[src/rtl/fifo_stream_out.sv]
// Drains the synchronous FIFO onto a valid/ready stream through a 2-slot skid buffer,
// tagging every PKT_LEN-th beat with m_last and counting completed packets.
module fifo_stream_out #(
  parameter int DW      = 32,
  parameter int PKT_LEN = 16,
  parameter int PCW     = 16
) (
  input  logic           clk,
  input  logic           rst,
  input  logic           fifo_nempty,
  input  logic [DW-1:0]  fifo_rdata,
  output logic           fifo_read,
  output logic           fifo_clr,
  input  logic           flush,
  output logic           m_valid,
  input  logic           m_ready,
  output logic [DW-1:0]  m_data,
  output logic           m_last,
  output logic [PCW-1:0] pkt_cnt,
  output logic           busy
);

  typedef enum logic {RUN = 1'b0, CLR = 1'b1} state_t;

  localparam logic [15:0] LAST_BEAT = 16'(PKT_LEN - 1);

  state_t          state;
  logic [1:0]      count;
  logic [DW-1:0]   data1;
  logic            last1;
  logic [15:0]     beat;
  logic            push;
  logic            pop;
  logic            push_last;

  // Slot0 is held directly in m_data/m_last so the outputs are pure registers.
  always_comb begin
    push      = fifo_nempty & (count != 2'd2) & (state == RUN) & ~flush & ~rst;
    fifo_read = push;
    m_valid   = (count != 2'd0);
    pop       = m_valid & m_ready;
    push_last = (beat == LAST_BEAT);
    busy      = m_valid | (state != RUN);
  end

  always_ff @(posedge clk) begin
    if (rst) begin
      state    <= RUN;
      count    <= '0;
      m_data   <= '0;
      m_last   <= 1'b0;
      data1    <= '0;
      last1    <= 1'b0;
      beat     <= '0;
      fifo_clr <= 1'b0;
      pkt_cnt  <= '0;
    end else begin
      fifo_clr <= 1'b0;
      case (state)
        RUN: begin
          if (flush) begin
            state    <= CLR;
            count    <= '0;
            beat     <= '0;
            fifo_clr <= 1'b1;
          end else begin
            if (pop && m_last)
              pkt_cnt <= pkt_cnt + 1'b1;
            if (push)
              beat <= push_last ? '0 : beat + 16'd1;
            // On simultaneous push/pop the new word lands in the slot vacated by the shift.
            case ({push, pop})
              2'b01: begin
                m_data <= data1;
                m_last <= last1;
                count  <= count - 2'd1;
              end
              2'b10: begin
                if (count == 2'd0) begin
                  m_data <= fifo_rdata;
                  m_last <= push_last;
                end else begin
                  data1 <= fifo_rdata;
                  last1 <= push_last;
                end
                count <= count + 2'd1;
              end
              2'b11: begin
                if (count == 2'd1) begin
                  m_data <= fifo_rdata;
                  m_last <= push_last;
                end else begin
                  m_data <= data1;
                  m_last <= last1;
                  data1  <= fifo_rdata;
                  last1  <= push_last;
                end
              end
              default: ;
            endcase
          end
        end
        CLR: state <= RUN;
      endcase
    end
  end

endmodule

[config.mk]
export PLATFORM = asap7
export DESIGN_NAME = fifo_stream_out
export DESIGN_NICKNAME = d
export VERILOG_FILES = /design/src/rtl/fifo_stream_out.sv
export SDC_FILE = /design/constraint.sdc
export NUM_CORES = 1
export LEC_CHECK = 0
export BUFFER_PORTS_ARGS = -buffer_cell BUFx4_ASAP7_75t_R
export CAP_MARGIN = 20
export CORE_ASPECT_RATIO = 0.6
export CORE_MARGIN = 2
export CORE_UTILIZATION = 60
export CORNER = TC
export DETAILED_ROUTE_END_ITERATION = 8
export PLACE_DENSITY = 0.85
export REMOVE_ABC_BUFFERS = 1
export SLEW_MARGIN = 15
export SYNTH_ARGS = -nofsm -noshare
export SYNTH_HDL_FRONTEND = slang
export SYNTH_SLANG_ARGS = --single-unit
[constraint.sdc]
# times in ps, capacitances in fF
create_clock -name clk -period 480 [get_ports clk]
set_input_delay 24 -clock clk [delete_from_list [all_inputs] [get_ports clk]]
set_output_delay 24 -clock clk [all_outputs]
set_load 1 [all_outputs]
# Word level (Yosys, flattened, before mapping)
# Index checks and enable logic that the tools add are counted.
[classes]
add_sub_neg = 4
n_mul = 0
n_div = 0
order_cmp = 0
eq_ne = 9
shift = 0
mux = 19
n_bitwise = 9
reduce_logical = 13
[op_table]
columns = ["cell", "n"]
rows = [
  ["32-bit 2-to-1 mux", 4],
  ["32-bit one-hot mux with 3 select lines", 1],
  ["32-bit one-hot mux with 2 select lines", 1],
  ["16-bit 2-to-1 mux", 3],
  ["16-bit by 1-bit adder with 16-bit output, second input constant", 2],
  ["16-bit by 4-bit == test with 1-bit output, second input constant", 1],
  ["2-bit != test, second input constant", 4],
  ["2-bit nonzero test", 3],
  ["3-bit nonzero test", 2],
  ["1-bit bitwise AND", 5],
  ["1-bit 2-to-1 mux", 5],
  ["5-bit AND reduction", 1],
  ["2-bit by 1-bit == test with 1-bit output, second input constant", 2],
  ["2-bit == test, second input constant", 2],
  ["1-bit one-hot mux with 2 select lines", 2],
  ["2-bit one-hot mux with 2 select lines", 1],
  ["2-bit AND reduction", 2],
  ["4-bit AND reduction", 1],
  ["1-bit NOT", 3],
  ["1-bit one-hot mux with 3 select lines", 1],
  ["3-bit AND reduction", 1],
  ["2-bit by 1-bit adder with 2-bit output, second input constant", 1],
  ["2-bit logical NOT", 1],
  ["2-bit 2-to-1 mux", 1],
  ["4 further kinds", 4],
]
[word_totals]
regBits = 102
latch_bits = 0
ram_bits = 0
rom_bits = 0
output_inout_bits = 53
word_cells = 63
memories = 0

# Logic depth before layout (Yosys ltp)
# Gate-level depths: netlist (run 1).
[depth]
ltp_word = 8
depth_mapped = 8
depth_no_buf = 6

# Least setup slack after synthesis (run 1)
# Ideal clock, no wire load.
[synth_timing]
path_type = "reg-to-reg"
startpoint = "register count[1]"
endpoint = "register data1[20]"
setup_time_ps = 20.1
t_arrival_ps = 272.9
t_required_ps = 459.9
setup_slack_ps = 187.0
stages_incl_launch_ff = 8
path_cell_list = "DFFHQNx1 INVx1 AO211x2 OR4x1 BUFx3 BUFx3 NAND2x1 OA211x2"
[synth_between]
elab_chain_cells = 8
word_cells_on_any_way = 16
classes_between = "6 x eq/ne; 1 x mux; 5 x bitwise; 4 x reduce/logical"
[synth_rtl]
columns = ["item", "line_no", "rtl"]
rows = [
  ["from (decl)", "28", "logic [1:0] count;"],
  ["from (signal assigned)", "76", "count <= count - 2'd1;"],
  ["from (signal assigned)", "86", "count <= count + 2'd1;"],
  ["2-bit != test", "38", "push = fifo_nempty & (count != 2'd2) & (state == RUN) & ~flush & ~rst;"],
  ["1-bit bitwise AND (4 in a row)", "38", ""],
  ["2-bit == test", "72", "case ({push, pop})"],
  ["2-bit != test (no source line) / 2-bit nonzero test (equally long branches)", "-", ""],
  ["5-bit AND reduction (no source line)", "-", ""],
  ["to (signal assigned)", "83", "data1 <= fifo_rdata;"],
  ["to (signal assigned)", "95", "data1 <= fifo_rdata;"],
  ["to (decl)", "29", "logic [DW-1:0] data1;"],
]
# Several ways; a longest one is shown, not always the timed one.
# A chain may end at the register's enable or synchronous reset.

==> impl_metrics.py, run 1 <==
metrics = {
    "power_and_ir_drop": {
        "swShare": 0.2465,
        "power.leakage_uw": 0.08289,
        "switchingPower_uw": 111.2,
        "power_per_cell_area_nw_per_um2": 5529,
        "combinationalPowerShare": 0.110,
        "intPower_uw": 339.9,
        "pwr-share-seq": 0.567,
        "vdd_drop_max_mv": 2.354,
        "p_clk_frac": 0.323,
    },
    "yosys": {
        "synth_cells": 526,
        "synth_top_cell_area_share": 0.4287,
        "synth_seq_area_share": 0.4287,
        "syn_avg_cell_area_um2": 0.1306,
        "ys_ff_latch": 101,
        "netlist_area_um2": 68.70,
        "ys_warn_count": 1,
        "synth_cell_types": 31,
        "yosys-top-cells-area": "DFFHQNx1 (43%), NAND2x1 (9.4%), OA211x2 (6.6%), AO32x1 (5.6%), OR2x2 (4.7%)",
        "synth_top_area_cell": "DFFHQNx1",
    },
    "grt": {
        "grt_pass1_wl_um": 2277,
        "grt_use_total": 0.07739,
        "overflow": 0,
        "grt_max_degree": 67,
        "grt_pass1_vias": 4751,
    },
    "sta": {
        "rsz0062_at_grt": "false",
        "setup_tns_ps": 0,
        "skew_ps": 5.521,
        "period_needed_ps": 356.8,
        "worstMarginPinSlew_ps": 192.1,
        "maxSlewViolCount": 0,
        "relSlewSlack": 0.3997,
        "fin_crit_sh": 0.7434,
        "setup_viol": 0,
        "hold_viol_final": 0,
        "fmax_mhz": 2802,
    },
    "routing": {
        "num_vias": 5039,
        "drt_iter0_markers": 200,
        "drt_wl_total_um": 1409,
        "wl_per_cell_um": 2.030,
        "dr.pass1.iters": 4,
        "viasPerCell": 7.261,
        "ant_nets": 0,
        "remaining_drc_errors": 0,
    },
    "setup_path": {
        "startpoint_type": "flip-flop",
        "crit_chain": "INVx2 > OR5x1 > OR3x1 > OAI21x1 > OA211x2",
        "crit_buf_inv": 1,
        "worstSetupPathType": "flip-flop to flip-flop",
        "crit_path_max_fanout": 13,
        "cpPeakStageDelay_ps": 98,
        "crit_arrival_ps": 412,
        "path_delay_family": "simple AND/OR/NAND/NOR gates",
        "slowest_stage": "DFFHQNx1",
        "crit_required_ps": 535,
        "worstSetupEndpointType": "flip-flop",
    },
    "placed_design": {
        "portBuffers": 89,
        "dp.cells": 644,
        "place_congestion": 0.5944,
        "place_area_um2": 77.26,
        "dpl.hpwl_um": 1005,
    },
    "clocking": {
        "cts.repair.resized": 0,
        "insertion_delay_ps": 67,
        "clkSlewWorstSetupHoldPaths_ps": 30,
        "clockBufferDepth": 2,
        "htree_levels": 3,
        "cts_setup_buffers": 0,
        "cts_tree": "done",
        "clock_sinks": 101,
        "root_buffer": "BUFx4",
        "ctsHoldBuffers": 35,
        "cts_made_buffers": 9,
    },
    "cells_and_area": {
        "drive_above_1_share": 0.4132,
        "stdcell_area_um2": 81.60,
        "area_growth_pct": 18.78,
        "n_fill_cell": 561,
        "diodes": 0,
        "stdcell_count": 694,
        "fin_nets": 667,
    },
    "outcome": {
        "status": "complete, no violations",
    },
    "floorplanning": {
        "ios": 90,
        "die_y_um": 12.29,
        "die_w_um": 17.81,
        "coreArea_um2": 111.1,
        "rows": 30,
        "die_area_um2": 218.9,
        "initial_core_util": 0.6184,
    },
    "flow_run": {
        "cap_violations": 0,
    },
    "worst_hold_path": {
        "holdCritPathClass": "input pin to flip-flop",
    },
}
## metrics by stage
step	power, uW	util	setup WS, ps	hold WS (ps)
after global placement	310.5	0.6954	136.1	48.99
after CTS	452.2	0.7345	125.8	5.803
after floorplan	294.8	-	29.63	18.71
after detailed placement	311.3	0.6954	125.9	50.87
final	451.2	0.7345	123.2	8.250
after global routing	461.4	0.7345	111.8	5.411
## registers in the layout, indices dropped and copies added, names as in the netlist
signal    flops
data1        32
m_data       32
beat         16
pkt_cnt      16
count         2
fifo_clr      1
last1         1
m_last        1
## metal layers
metal / wire length (um) / track usage
M2: 568 / 0.1809
M3: 633 / 0.1462
M4: 142 / 0.02808
M5: 65 / 0.02212
M6: 0 / 0
M7: 0 / 0
## placed cells by master, fill, tap and decap left out, types with 3 or more instances in the layout
cell type | Yosys | final
XNOR2x2 | 7 | 7
NAND2x1 | 74 | 74
OR4x1 | 18 | 18
AND3x1 | 22 | 22
AO32x1 | 33 | 33
AO21x1 | 3 | 3
BUFx4 | 0 | 98
BUFx2 | 26 | 36
NOR2x1 | 5 | 5
AO31x2 | 5 | 5
OR3x1 | 13 | 13
OR5x1 | 7 | 7
AND2x2 | 15 | 15
AND4x1 | 4 | 4
AO211x2 | 3 | 3
DFFHQNx1 | 101 | 101
INVx1 | 72 | 72
OAI21x1 | 7 | 7
OA211x2 | 39 | 39
OR2x2 | 37 | 37
XNOR2x1 | 4 | 4
OA21x2 | 11 | 11
## synthesized netlist by cell type (all sizes together)
cell      n
AO21      3
DFFHQN  101
INV      73
OR4      18
AOI211    2
NAND2    74
OR2      37
AO211     3
OAI21     7
BUF      34
OA211    39
AND4      4
AO32     33
AOI21     2
AND3     23
AO221     2
AND2     16
AO31      5
XNOR2    11
OA21     11
OR5       7
NAND3     1
OR3      13
NOR2      5
AND5      2
## power groups by stage
stage	Sequential [uW]	Combinational, uW	Clock (uW)
2_1_floorplan	267	28.1	0
3_3_place_gp	267	43.6	0
3_5_place_dp	267	44.2	0
4_1_cts	256	49.3	147
5_1_grt	256	51.8	154
6_report	256	49.4	146
## final timing paths
kind | from | end | slack, ps | cells past startpoint
hold / removal | flush | fifo_clr$_SDFF_PP0_ | 8 | 3
hold reg to reg | m_data[29]$_SDFFE_PP0P_ | m_data[29]$_SDFFE_PP0P_ | 63 | 2
setup reg to reg | fifo_clr$_SDFF_PP0_ | pkt_cnt[13]$_SDFFE_PP0P_ | 123 | 5
setup / recovery | fifo_clr$_SDFF_PP0_ | pkt_cnt[13]$_SDFFE_PP0P_ | 123 | 5
## worst register-to-register path, stage by stage, from the launching register on
cell	delay, ps
DFFHQNx1	98
INVx2	44
OR5x1	82
OR3x1	69
OAI21x1	24
OA211x2	30
## layout make-up
class	instances	area, um2	area share
Clock buffer	11	1.429	0.01751
Clock inverter	4	0.3645	0.004467
Inverter	73	3.208	0.03931
Multi-Input combinational cell	318	33.39	0.4091
Sequential cell	101	29.45	0.3609
Tap cell	60	1.750	0.02144
Timing Repair Buffer	127	12.01	0.1472
## cells by family (layout without fill, tap and decap cells)
family	count (synthesis)	after routing	synth area share
simple gates	200	200	0.2653
flops	101	101	0.4287
compound gates	107	107	0.1942
xor+xnor	11	11	0.02653
buf+inv	107	215	0.08531
(Power assumes the default switching activity.)
==> run 2, diff against run 1 <==
--- a/config.mk
+++ b/config.mk
@@ -9,10 +9,10 @@
 export CAP_MARGIN = 20
 export CORE_ASPECT_RATIO = 0.6
 export CORE_MARGIN = 2
-export CORE_UTILIZATION = 60
+export CORE_UTILIZATION = 57
 export CORNER = TC
 export DETAILED_ROUTE_END_ITERATION = 8
-export PLACE_DENSITY = 0.85
+export PLACE_DENSITY = 0.82
 export REMOVE_ABC_BUFFERS = 1
 export SLEW_MARGIN = 15
 export SYNTH_ARGS = -nofsm -noshare
==> constraint.sdc (replaced) <==
# times in ps, capacitances in fF
create_clock -name clk -period 358 [get_ports clk]
set_input_delay 17.9 -clock clk [delete_from_list [all_inputs] [get_ports clk]]
set_output_delay 17.9 -clock clk [all_outputs]
set_load 1 [all_outputs]
==> impl_metrics.py, run 2 (synthesized netlist as in run 1, its figures left out) <==
metrics = {
    "routing": {
        "num_vias": 5068,
        "wl_per_cell_um": 1.987,
        "dr.pass1.iters": 4,
        "drt_wl_total_um": 1403,
        "ant_nets": 0,
        "remaining_drc_errors": 0,
        "viasPerCell": 7.178,
        "drt_iter0_markers": 157,
    },
    "sta": {
        "rsz0062_at_grt": "false",
        "hold_viol_final": 0,
        "skew_ps": 5.743,
        "fmax_mhz": 2887,
        "setup_viol": 0,
        "maxSlewViolCount": 0,
        "fin_crit_sh": 0.9676,
        "worst_slack_ps": 11.58,
        "period_needed_ps": 346.4,
        "setup_tns_ps": 0,
        "relSlewSlack": 0.4645,
        "worstMarginPinSlew_ps": 171.4,
    },
    "clocking": {
        "cts.repair.resized": 0,
        "clock_sinks": 101,
        "cts_made_buffers": 9,
        "clkSlewWorstSetupHoldPaths_ps": 32,
        "cts_setup_buffers": 0,
        "cts_tree": "done",
        "root_buffer": "BUFx4",
        "insertion_delay_ps": 67,
        "htree_levels": 3,
        "clockBufferDepth": 2,
    },
    "grt": {
        "grt_use_total": 0.07426,
        "grt_max_degree": 67,
        "grt_pass1_wl_um": 2249,
        "overflow": 0,
        "grt_pass1_vias": 4776,
    },
    "setup_path": {
        "crit_arrival_ps": 411,
        "crit_required_ps": 422,
        "r2r_cells": 7,
        "worstSetupPathType": "flip-flop to flip-flop",
        "startpoint_type": "flip-flop",
        "worstSetupEndpointType": "flip-flop",
        "crit_path_max_fanout": 64,
    },
    "worst_hold_path": {
        "min_path_cells": 3,
        "holdCritPathClass": "input pin to flip-flop",
    },
    "floorplanning": {
        "coreArea_um2": 114.2,
        "ios": 90,
        "die_area_um2": 227.2,
        "rows": 30,
        "initial_core_util": 0.6018,
        "die_w_um": 18.17,
        "die_y_um": 12.50,
    },
    "power_and_ir_drop": {
        "vdd_drop_max_mv": 2.927,
        "power_per_cell_area_nw_per_um2": 7337,
        "power_uw": 608.1,
        "power.leakage_uw": 0.08404,
    },
    "cells_and_area": {
        "diodes": 0,
        "layout_commonest_cell": "DFFHQNx1",
        "fin_nets": 678,
        "layout_common_cells": "DFFHQNx1 (101), BUFx4 (98), NAND2x1 (74)",
        "stdcell_area_um2": 82.89,
        "drive_above_1_share": 0.4241,
        "reg_top3": "data1 (32), m_data (32)",
        "area_growth_pct": 20.65,
        "stdcell_count": 706,
    },
    "placed_design": {
        "place_area_um2": 77.61,
        "dp.cells": 648,
        "portBuffers": 89,
        "dpl.hpwl_um": 995.9,
        "post-place-ws_ps": 48.34,
        "place_congestion": 0.5550,
    },
    "outcome": {
        "status": "complete, no violations",
    },
    "flow_run": {
        "cap_violations": 0,
    },
}
[run 2: critical path, stage by stage, from the launching register on]
cell	delay [ps]
DFFHQNx1	62
BUFx3	27
INVx1	16
AO211x2	35
OR4x1	43
BUFx6f	31
OR2x2	51
AO32x1	30
[run 2: worst paths after layout]
check	start	endpoint	slack [ps]
setup reg to reg	count[1]$_SDFFE_PP0P_	m_data[19]$_SDFFE_PP0P_	12
hold reg to reg	m_data[6]$_SDFFE_PP0P_	m_data[6]$_SDFFE_PP0P_	63
hold / removal	fifo_rdata[11]	data1[11]$_SDFFE_PP0P_	4
setup / recovery	count[1]$_SDFFE_PP0P_	m_data[19]$_SDFFE_PP0P_	12
[run 2: through the flow]
step           hold slack, ps    util
2_1_floorplan           12.61       -
3_3_place_gp            44.09  0.6798
3_5_place_dp            44.39  0.6798
4_1_cts                 1.123  0.7229
5_1_grt                0.1725  0.7261
6_report                4.000  0.7261
[run 2: per-layer routing]
| metal | vias to the layer above | wire (um) | part of all wire | GRT usage |
|---|---|---|---|---|
| M5 | 0 | 64 | 0.046 | 0.02071 |
| M2 | 2643 | 539 | 0.38 | 0.1695 |
| M3 | 335 | 646 | 0.46 | 0.1459 |
| M4 | 58 | 153 | 0.11 | 0.02456 |
| M7 | - | 0 | 0 | 0 |
| M6 | 0 | 0 | 0 | 0 |
| M1 | 2032 | - | - | - |
[run 2: where the power goes]
group	total [uW]	internal [uW]	leakage, uW	switching (uW)
registers	342	339	0.0221	3.13
logic	69.8	36.8	0.0596	32.9
clock network	197	73.3	0.00231	123
total	608	449	0.0840	159
[run 2: layout make-up]
type	count	area (um2)
flip-flops and latches	101	29.45
repair buffers	138	12.87
fillers	548	31.27
clock buffers	11	1.239
clock inverters	5	0.9769
multi-input cells	318	33.39
inverters	73	3.208
well taps	60	1.750
[run 2: timing repair]
action                     in CTS  in global routing
setup endpoints to repair       0                  0
hold endpoints to repair       46                  5
hold buffers                   37                  5
